--- config.mk ---
export PLATFORM = asap7
export DESIGN_NAME = asi_rw_arb
export DESIGN_NICKNAME = d
export VERILOG_FILES = /design/src/rtl/asi_rw_arb.sv
export SDC_FILE = /design/constraint.sdc
export NUM_CORES = 1
export LEC_CHECK = 0
export BUFFER_PORTS_ARGS = -buffer_cell BUFx2_ASAP7_75t_R
export CORE_UTILIZATION = 35
export CORNER = TC
export CTS_CLUSTER_SIZE = 12
export DETAILED_ROUTE_END_ITERATION = 8
export PLACE_DENSITY_LB_ADDON = 0.15
export SKIP_CTS_REPAIR_TIMING = 1
export SLEW_MARGIN = 5
export SYNTH_ARGS = -nofsm -noshare
export SYNTH_HDL_FRONTEND = slang
export SYNTH_SLANG_ARGS = --single-unit
--- constraint.sdc ---
# times in ps, capacitances in fF
create_clock -name usr_clk -period 260 [get_ports usr_clk]
set_input_delay 78 -clock usr_clk [delete_from_list [all_inputs] [get_ports usr_clk]]
set_output_delay 78 -clock usr_clk [all_outputs]
set_load 1 [all_outputs]
--- src/rtl/asi_rw_arb.sv ---
// Purpose: arbitrates the ASI read and write user paths onto the single user memory port.
// Latency: grant is high one cycle after a request is seen in IDLE; it is decoded from registered state.
// Backpressure: ownership is held from grant until the owning side's busy falls; the loser waits.
module asi_rw_arb #(
    parameter int SLV_ARB = 0,
    parameter int SLV_STV = 4,
    parameter int STV_W   = $clog2(SLV_STV + 1)
) (
    input  logic       usr_clk,
    input  logic       usr_reset,
    input  logic       m_arff_rvalid,
    input  logic       m_rbusy,
    input  logic       m_awff_rvalid,
    input  logic       m_wbusy,
    output logic       rgranted,
    output logic       wgranted,
    output logic [2:0] arb_state,
    output logic       error_arb
);

    typedef enum logic [2:0] {
        IDLE  = 3'd0,
        R_GNT = 3'd1,
        R_BSY = 3'd2,
        W_GNT = 3'd3,
        W_BSY = 3'd4
    } state_t;

    localparam logic [STV_W-1:0] STV_MAX = STV_W'(SLV_STV);
    localparam logic [STV_W-1:0] STV_ONE = STV_W'(1);

    state_t           state;
    state_t           state_nxt;
    logic [STV_W-1:0] rd_stv;
    logic [STV_W-1:0] wr_stv;
    logic             rd_win;
    logic             state_ill;
    logic             rd_own;
    logic             wr_own;
    logic             busy_err;
    logic             enter_r;
    logic             enter_w;

    // Tie-break: a starved side overrides the fixed preference.
    always_comb begin
        rd_win = (SLV_ARB != 0);
        if (rd_stv == STV_MAX) begin
            rd_win = 1'b1;
        end else if (wr_stv == STV_MAX) begin
            rd_win = 1'b0;
        end
    end

    // Next-state decode; unreachable encodings fall back to IDLE and are flagged.
    always_comb begin
        state_nxt = state;
        state_ill = 1'b0;
        case (state)
            IDLE: begin
                if (m_arff_rvalid && m_awff_rvalid) begin
                    state_nxt = rd_win ? R_GNT : W_GNT;
                end else if (m_arff_rvalid) begin
                    state_nxt = R_GNT;
                end else if (m_awff_rvalid) begin
                    state_nxt = W_GNT;
                end
            end
            R_GNT: begin
                if (m_rbusy) begin
                    state_nxt = R_BSY;
                end else if (!m_arff_rvalid) begin
                    state_nxt = IDLE;
                end
            end
            R_BSY: begin
                if (!m_rbusy) begin
                    state_nxt = IDLE;
                end
            end
            W_GNT: begin
                if (m_wbusy) begin
                    state_nxt = W_BSY;
                end else if (!m_awff_rvalid) begin
                    state_nxt = IDLE;
                end
            end
            W_BSY: begin
                if (!m_wbusy) begin
                    state_nxt = IDLE;
                end
            end
            default: begin
                state_nxt = IDLE;
                state_ill = 1'b1;
            end
        endcase
    end

    // Busy from a side that does not own the port, or from both sides, is a protocol violation.
    always_comb begin
        rd_own   = (state == R_GNT) || (state == R_BSY);
        wr_own   = (state == W_GNT) || (state == W_BSY);
        busy_err = (m_rbusy && !rd_own) || (m_wbusy && !wr_own) ||
                   (m_rbusy && m_wbusy) || state_ill;
        enter_r  = (state == IDLE) && (state_nxt == R_GNT);
        enter_w  = (state == IDLE) && (state_nxt == W_GNT);
    end

    // State, starvation counters and sticky error flag.
    always_ff @(posedge usr_clk) begin
        if (usr_reset) begin
            state     <= IDLE;
            rd_stv    <= '0;
            wr_stv    <= '0;
            error_arb <= 1'b0;
        end else begin
            state <= state_nxt;
            if (enter_r) begin
                rd_stv <= '0;
            end else if (enter_w && m_arff_rvalid && (rd_stv != STV_MAX)) begin
                rd_stv <= rd_stv + STV_ONE;
            end
            if (enter_w) begin
                wr_stv <= '0;
            end else if (enter_r && m_awff_rvalid && (wr_stv != STV_MAX)) begin
                wr_stv <= wr_stv + STV_ONE;
            end
            if (busy_err) begin
                error_arb <= 1'b1;
            end
        end
    end

    assign rgranted  = (state == R_GNT);
    assign wgranted  = (state == W_GNT);
    assign arb_state = state;

endmodule

==> results of run 1 <==
## cell families after synthesis
group / count (synthesis) / synth area share
compound gates: 15 / 0.252
xor+xnor: 1 / 0.0243
buf+inv: 12 / 0.108
flops: 7 / 0.284
simple gates: 21 / 0.333
## stage by stage
step / hold WS (ps) / power, mW / utilization / cells / setup TNS, ps
detailed placement: 62.3 / 0.0692 / 0.450 / 98 / 0
global route: 51.6 / 0.107 / 0.513 / 112 / 0
CTS: 51.2 / 0.0962 / 0.465 / 102 / -29.1
floorplan: 58.4 / 0.0627 / - / 56 / 0
global placement: 62.6 / 0.0693 / 0.450 / 98 / 0
finish: 51.6 / 0.103 / 0.513 / 112 / 0
## layout make-up
| class | count | area [µm²] | area share |
|---|---|---|---|
| Sequential cell | 7 | 2.08 | 0.210 |
| Tap cell | 32 | 0.933 | 0.0940 |
| Inverter | 10 | 0.481 | 0.0485 |
| Timing Repair Buffer | 22 | 1.76 | 0.178 |
| Multi-Input combinational cell | 37 | 4.37 | 0.441 |
| Clock buffer | 4 | 0.292 | 0.0294 |
## cells in the mapped netlist
cell	instances	area [µm²]
AND2x4_ASAP7_75t_R	1	0.146
AND3x1_ASAP7_75t_R	8	0.700
AND3x4_ASAP7_75t_R	2	0.408
AND4x1_ASAP7_75t_R	1	0.102
AND4x2_ASAP7_75t_R	1	0.117
AND5x2_ASAP7_75t_R	1	0.292
AO21x1_ASAP7_75t_R	2	0.175
AOI211x1_ASAP7_75t_R	1	0.175
AOI21x1_ASAP7_75t_R	1	0.117
BUFx6f_ASAP7_75t_R	2	0.292
DFFHQNx1_ASAP7_75t_R	7	2.04
INVx1_ASAP7_75t_R	8	0.350
INVx2_ASAP7_75t_R	1	0.0583
INVx3_ASAP7_75t_R	1	0.0729
NAND2x1_ASAP7_75t_R	3	0.262
NOR2x1_ASAP7_75t_R	2	0.175
OA211x2_ASAP7_75t_R	4	0.467
OA21x2_ASAP7_75t_R	5	0.510
OA31x2_ASAP7_75t_R	1	0.219
OAI22x1_ASAP7_75t_R	1	0.146
OR3x1_ASAP7_75t_R	1	0.0875
OR4x1_ASAP7_75t_R	1	0.102
XNOR2x1_ASAP7_75t_R	1	0.175
## registers in the layout (all words and copies together) (netlist names)
register and cells:
error_arb 1, rd_stv 3, arb_state 3
## metal layers
metal	wire, µm	global-route usage	up-vias
M6	0	0	0
M5	6	0.0318	0
M4	9	0.0160	11
M3	58	0.0676	37
M2	57	0.0903	304
M7	0	0	-
M1	-	-	244
## worst max-delay path, delay by kind of cell (launching register included)
family | cells | cell delay, ps
flip-flops | 1 | 70
buffers and inverters | 2 | 38
AND/OR/NAND/NOR | 1 | 30
## path summary, 6_finish.rpt
path,start,to,slack [ps],depth (start not counted)
worst max-delay path,arb_state[0],wgranted,6,3
worst min-delay path,usr_reset,error_arb,52,2
worst max register to register,arb_state[0],rd_stv[2],12,7
worst min register to register,error_arb,error_arb,62,1
## power breakdown
part / total [mW] / switching (mW) / internal, mW
clock network: 0.0274 / 0.0119 / 0.0155
registers: 0.0393 / 0.00344 / 0.0359
logic: 0.0364 / 0.0151 / 0.0213
==> parameters.txt, run 1 <==
Parameter                              Value

Routing
  Pre-antenna DRT Iters ... 1
  Via count normalized by instance count ... about 5.3
  Per-cell routed wire length ... 1.18 µm
  Total DRC errors in the routed layout ... 0
  Antenna-violating nets left ... 0
  Detailed router's first-iteration violation count ... 0
  Via count ... 596
  Detailed-route wire length ... between 100 and 150 µm

Clocking
  Maximum clock insertion buffer count ... 2
  Sink Count ... 7
  Clock-pin slew on the worst setup and hold paths ... roughly 15 ps
  Clk root buf ... BUFx2_ASAP7_75t_R
  Clock insertion delay at the later pin of the skew report ... 37 ps
  Clock buffer count from CTS ... 3
  Total number of H-tree levels ... 1
  CTS tree ... built

Final layout
  Post-route design area ... 9.93 µm²
  Fraction of final layout cells sized beyond drive strength 1 ... 0.575
  Nets ... 87
  Number of antenna cells inserted ... 0
  Highest-count cells in the layout ignoring fill and taps ... BUFx2_ASAP7_75t_R (15), BUFx3_ASAP7_75t_R (11), INVx1_ASAP7_75t_R (8), AND3x1_ASAP7_75t_R (8), OA21x2_ASAP7_75t_R (5)
  Layout overhead on the synthesized area ... 38.1%
  Number of inserted filler cells in the final layout ... 123
  Leading cell type in the layout, fill and taps excluded ... BUFx2_ASAP7_75t_R

Yosys
  Synth Cell Area ... just over 7 µm²
  Synthesized area divided by synthesized cell count ... around 0.13 µm²
  Net count after synthesis ... 62
  Register area share after synthesis ... 0.284
  Number of instances in the synthesized netlist ... 56
  Yosys Warn Count ... 1
  Unique masters post-synth ... 23
  Flops & latches, synth ... 7

Placement
  Weighted congestion reported at the end of routability-driven placement ... around 0.46
  I/O Buffers ... 11
  Post-placement worst setup slack ... 19.9 ps
  Area of placed instances ... 8.72 µm²
  Placed wire-length estimate ... around 100 µm

STA
  Final Hold Viols ... 0
  Highest achievable clock rate ... 3930 MHz
  Period utilisation layout ... 0.978
  RSZ-0062 raised after global routing ... false
  Final min period ... between 200 and 300 ps
  Max transition margin ... 0.851
  Final count of negative-setup-slack endpoints ... 0
  Clock skew ... 1.84 ps
  Total count of max-transition violations in the final report ... 0
  Worst-margin pin slew ... roughly 48 ps
  Crit path setup slack, layout ... roughly 5.8 ps

Floorplan
  Cell Rows ... 16
  Placeable Area ... ~19 µm²
  Die outline height ... around 6.5 µm
  Width of the chip ... between 6 and 7 µm
  Starting Density ... 0.371
  Full die area ... around 43 µm²
  Top Ports ... 12

Setup path
  Longest individual stage delay on the worst path ... about 70 ps
  Arrival @ worst endpoint ... 176 ps
  Critical path data required time ... 182 ps
  Category of the most critical setup path ... reg -> out
  Highest net fanout along the worst path ... 6
  Slowest library cell on the worst path ... DFFHQNx2_ASAP7_75t_R
  Kind of capture point of the worst setup path ... primary output
  Critical-path cell list ... INVx3 -> AND3x4 -> BUFx2
  Startpoint kind of the worst setup timing path ... flip-flop

Global routing
  First-pass GRT wire length ... between 200 and 250 µm
  Maximum number of pins on one net before global-route repair ... 11
  Via count of the first global-routing pass ... about 520
  Total routing usage reported by global routing ... 0.0413
  Remaining Overflow, GRT ... 0

Power
  Largest vdd supply drop ... 2.95 mV
  Pwr dens ... 10,400 mW/mm²
  Reported leakage power ... between 8 and 9 nW

Outcome
  Run status ... finished, final reports clean

Job
  Max-cap violations ... 0

Min path
  Hold Path Class ... in -> reg
Note: power is estimated with default switching activity, not from simulation.
==> run 2: changes to the inputs <==
- PLACE_DENSITY: default -> 0.69
- PLACE_DENSITY_LB_ADDON: 0.15 -> default
==> parameters.txt, run 2 (synthesis results as in run 1) <==
Parameter                              Value

STA
  Highest achievable clock rate ... around 3900 MHz
  RSZ-0062 raised after global routing ... false
  Total count of max-transition violations in the final report ... 0
  Final count of negative-setup-slack endpoints ... 0
  Final min period ... around 250 ps
  Worst-margin pin slew ... 50.2 ps
  Smallest hold slack ... just over 50 ps
  Clock skew ... 2.00 ps
  Max transition margin ... 0.843
  Final Hold Viols ... 0
  Period utilisation layout ... 0.978

Routing
  Per-cell routed wire length ... between 1 and 1.5 µm
  M4 Wirelength ... about 13 µm
  Detailed router's first-iteration violation count ... 1
  M2 wire length ... approximately 50 µm
  M3 layer wire length in the routed design ... 59 µm
  Antenna-violating nets left ... 0
  Via count ... a little under 600
  Via count normalized by instance count ... about 5.2
  Pre-antenna DRT Iters ... 2
  Detailed-route wire length ... 130 µm
  Total DRC errors in the routed layout ... 0

Clocking
  CTS tree ... built
  Sink Count ... 7
  Clock buffer count from CTS ... 3
  Clk root buf ... BUFx2_ASAP7_75t_R
  Clock insertion delay at the later pin of the skew report ... 38 ps
  Clock-pin slew on the worst setup and hold paths ... around 15 ps
  Total number of H-tree levels ... 1
  Maximum clock insertion buffer count ... 2

Final layout
  Layout overhead on the synthesized area ... 37.1%
  Number of antenna cells inserted ... 0
  Fraction of final layout cells sized beyond drive strength 1 ... 0.570
  Nets ... 86
  Leading cell type in the layout, fill and taps excluded ... BUFx2_ASAP7_75t_R
  Highest-count cells in the layout ignoring fill and taps ... BUFx2_ASAP7_75t_R (14), BUFx3_ASAP7_75t_R (11), INVx1_ASAP7_75t_R (8), AND3x1_ASAP7_75t_R (8), OA21x2_ASAP7_75t_R (5)

Floorplan
  Full die area ... between 40 and 50 µm²
  Width of the chip ... about 6.5 µm
  Die outline height ... between 6 and 7 µm
  Starting Density ... 0.371
  Top Ports ... 12
  Cell Rows ... 16
  Placeable Area ... approximately 19 µm²

Global routing
  Via count of the first global-routing pass ... roughly 520
  Maximum number of pins on one net before global-route repair ... 11
  First-pass GRT wire length ... 205 µm
  Remaining Overflow, GRT ... 0
  Total routing usage reported by global routing ... 0.0385

Setup path
  Critical-path cell list ... AND3x4 -> BUFx3
  Slowest library cell on the worst path ... DFFHQNx2_ASAP7_75t_R
  Beginning of the worst register-to-register path ... arb_state[1]
  Startpoint kind of the worst setup timing path ... flip-flop
  Category of the most critical setup path ... reg -> out
  Number of cells on the worst reg-to-reg path ... 6
  Critical path data required time ... 182 ps
  Reg-to-reg critical path endpoint ... rd_stv[2]
  Kind of capture point of the worst setup path ... primary output
  Longest individual stage delay on the worst path ... roughly 80 ps
  Arrival @ worst endpoint ... between 150 and 200 ps
  R2R Setup Slk ... 17 ps
  Highest net fanout along the worst path ... 9

Min path
  Instance count along the most critical hold path ... 2
  Terminating pin of the worst hold path ... error_arb
  Launch point of the worst hold path ... usr_reset
  Hold Path Class ... in -> reg

Placement
  I/O Buffers ... 11
  Weighted congestion reported at the end of routability-driven placement ... 0.473
  Placed wire-length estimate ... about 95 µm

Power
  Post-layout total power ... 0.104 mW
  Reported leakage power ... between 8 and 9 nW
  Largest vdd supply drop ... 2.92 mV
  Pwr dens ... approximately 11,000 mW/mm²

Outcome
  Run status ... finished, final reports clean

Job
  Max-cap violations ... 0
==> run 2: cell count changes in the layout (fill, tap and decap cells not counted) <==
cell	previous run	this run
BUFx2_ASAP7_75t_R	15	14
==> run 2: how the worst max path moves through the flow <==
stage | startpoint | cells after the start | end
3_3_place_gp | m_awff_rvalid | 5 | rd_stv[2]
6_report | arb_state[2] | 2 | wgranted
4_1_cts | arb_state[0] | 3 | wgranted
2_1_floorplan | m_awff_rvalid | 4 | rd_stv[2]
3_5_place_dp | m_awff_rvalid | 5 | rd_stv[2]
5_1_grt | arb_state[0] | 3 | rgranted
==> run 2: metrics by stage <==
| stage | setup WS (ps) | cells | area, µm² | utilization | TNS [ps] |
|---|---|---|---|---|---|
| 2_1_floorplan | 49.2 | 56 | 7.19 | - | 0 |
| 5_1_grt | 0.695 | 111 | 9.86 | 0.509 | 0 |
| 3_3_place_gp | 22.1 | 98 | 8.72 | 0.450 | 0 |
| 4_1_cts | -14.7 | 102 | 9.01 | 0.465 | -32.4 |
| 3_5_place_dp | 20.3 | 98 | 8.72 | 0.450 | 0 |
| 6_report | 5.84 | 111 | 9.86 | 0.509 | 0 |
==> run 2: cell type report <==
cell class                      count  area, µm²
Fill cell                         114       9.51
Sequential cell                     7       2.08
Clock buffer                        4      0.292
Multi-Input combinational cell     37       4.37
Tap cell                           32      0.933
Timing Repair Buffer               21       1.69
Inverter                           10      0.481
==> run 2: per-layer routing <==
| layer | up-vias | share of wire | global-route usage |
|---|---|---|---|
| M7 | - | 0 | 0 |
| M5 | 0 | 0.046 | 0.0184 |
| M2 | 289 | 0.38 | 0.0839 |
| M4 | 13 | 0.10 | 0.0230 |
| M6 | 0 | 0 | 0 |
| M1 | 241 | - | - |
| M3 | 35 | 0.45 | 0.0653 |
==> run 2: critical path: cells and delay by family, from the launching register on <==
family | cells | cell delay, ps
flip-flops | 1 | 78
AND/OR/NAND/NOR | 1 | 41
buffers and inverters | 1 | 18
==> run 2: report_power, final <==
group	leakage [nW]	total [mW]	switching, mW	internal, mW
sequential	1.72	0.0396	0.00370	0.0359
clock	0.273	0.0275	0.0120	0.0155
combinational	6.80	0.0366	0.0150	0.0215
==> run 3: changes to the inputs <==
- CORE_UTILIZATION: 35 -> 30
- PLACE_DENSITY: 0.69 -> 0.63
==> parameters.txt, run 3 (synthesis results as in run 1) <==
Parameter                              Value

Setup path
  Startpoint kind of the worst setup timing path ... flip-flop
  Beginning of the worst register-to-register path ... arb_state[1]
  Reg-to-reg critical path endpoint ... rd_stv[2]
  Slowest library cell on the worst path ... DFFHQNx2_ASAP7_75t_R
  Highest net fanout along the worst path ... 5
  Longest individual stage delay on the worst path ... 72 ps
  Critical path data required time ... about 180 ps
  R2R Setup Slk ... ~20 ps
  Arrival @ worst endpoint ... around 180 ps
  Destination of the critical timing path ... wgranted
  Critical path launch point ... arb_state[0]
  Critical-path cell list ... INVx3 -> AND3x4 -> BUFx2
  Kind of capture point of the worst setup path ... primary output
  Category of the most critical setup path ... reg -> out
  Number of cells on the worst reg-to-reg path ... 6

Final layout
  Post-route design area ... 10.1 µm²
  Storage element area ... between 2 and 2.5 µm²
  Fraction of final layout cells sized beyond drive strength 1 ... 0.580
  Leading cell type in the layout, fill and taps excluded ... BUFx2_ASAP7_75t_R
  Number of inserted filler cells in the final layout ... around 110
  Highest-count cells in the layout ignoring fill and taps ... BUFx2_ASAP7_75t_R (15), BUFx3_ASAP7_75t_R (12), INVx1_ASAP7_75t_R (8), AND3x1_ASAP7_75t_R (8), OA21x2_ASAP7_75t_R (5)
  Layout overhead on the synthesized area ... 40.2%
  Non-filler cells, final ... roughly 120
  Footprint of the multi-input gates ... around 4.4 µm²
  Final core utilization ... 0.452
  Number of antenna cells inserted ... 0
  Nets ... 88

Routing
  M4 Wirelength ... 9 µm
  M3 layer wire length in the routed design ... 58 µm
  Total DRC errors in the routed layout ... 0
  Via count normalized by instance count ... just over 5
  Via count ... between 500 and 600
  M2 wire length ... between 50 and 60 µm
  Detailed-route wire length ... roughly 130 µm
  Antenna-violating nets left ... 0
  Pre-antenna DRT Iters ... 2
  Per-cell routed wire length ... ~1.1 µm
  Detailed router's first-iteration violation count ... 11

Global routing
  Total routing usage reported by global routing ... 0.0318
  First-pass GRT wire length ... around 200 µm
  Maximum number of pins on one net before global-route repair ... 11
  Remaining Overflow, GRT ... 0
  Via count of the first global-routing pass ... roughly 500

STA
  Clock skew ... 2.00 ps
  Final Hold Viols ... 0
  Crit path setup slack, layout ... about 5.3 ps
  Setup TNS after final layout ... 0 ps
  RSZ-0062 raised after global routing ... false
  Period utilisation layout ... 0.980
  Worst-margin pin slew ... 45.4 ps
  Smallest hold slack ... 51.4 ps
  Max transition margin ... 0.858
  Final min period ... ~250 ps
  Total count of max-transition violations in the final report ... 0
  Final count of negative-setup-slack endpoints ... 0
  Highest achievable clock rate ... a little under 4000 MHz

Power
  Pwr dens ... 10,400 mW/mm²
  Reported leakage power ... 9.08 nW
  Largest vdd supply drop ... approximately 3.5 mV
  Post-layout total power ... 0.105 mW

Placement
  Area of placed instances ... 8.78 µm²
  Weighted congestion reported at the end of routability-driven placement ... between 0.4 and 0.5
  Placed wire-length estimate ... between 90 and 100 µm
  I/O Buffers ... 11
  Post-placement worst setup slack ... between 20 and 25 ps
  Inst Count DP ... 100

Clocking
  Sink Count ... 7
  CTS tree ... built
  Clock insertion delay at the later pin of the skew report ... 38 ps
  Clk root buf ... BUFx2_ASAP7_75t_R
  Clock-pin slew on the worst setup and hold paths ... between 15 and 20 ps
  Maximum clock insertion buffer count ... 2
  Total number of H-tree levels ... 1
  Clock buffer count from CTS ... 3

Job
  Max-cap violations ... 0

Floorplan
  Die outline height ... 6.89 µm
  Full die area ... approximately 48 µm²
  Top Ports ... 12
  Placeable Area ... 22.3 µm²
  Starting Density ... 0.322
  Width of the chip ... about 6.9 µm
  Cell Rows ... 17

Min path
  Launch point of the worst hold path ... usr_reset
  Hold Path Class ... in -> reg

Outcome
  Run status ... finished, final reports clean
[run 3: worst min path at each step]
stage | slack (ps) | cells after the start | to
3_3_place_gp | 61 | 1 | error_arb
5_1_grt | 51 | 2 | error_arb
6_report | 51 | 2 | error_arb
3_5_place_dp | 61 | 1 | error_arb
2_1_floorplan | 58 | 1 | error_arb
4_1_cts | 52 | 2 | error_arb
[run 3: layout make-up]
| class | instances | share of cell area |
|---|---|---|
| Clock buffer | 4 | 0.0289 |
| Inverter | 10 | 0.0478 |
| Sequential cell | 7 | 0.207 |
| Timing Repair Buffer | 23 | 0.184 |
| Multi-Input combinational cell | 37 | 0.434 |
| Tap cell | 34 | 0.0984 |
[run 3: power breakdown]
part | switching, mW | total [mW] | internal [mW]
clock network | 0.0122 | 0.0276 | 0.0155
registers | 0.00348 | 0.0394 | 0.0359
logic | 0.0154 | 0.0375 | 0.0221
total | 0.0310 | 0.105 | 0.0735
[run 3: worst max-delay path: cells and delay by family (launching register included)]
kind | cells | cell delay [ps]
buffers and inverters | 2 | 37
AND/OR/NAND/NOR | 1 | 29
flip-flops | 1 | 72
[run 3: routing by layer]
layer,global-route usage,part of all wire,vias up
M1,-,-,245
M2,0.0687,0.42,308
M3,0.0540,0.44,31
M4,0.0163,0.069,12
M5,0.0184,0.061,0
M6,0,0,0
M7,0,0,-
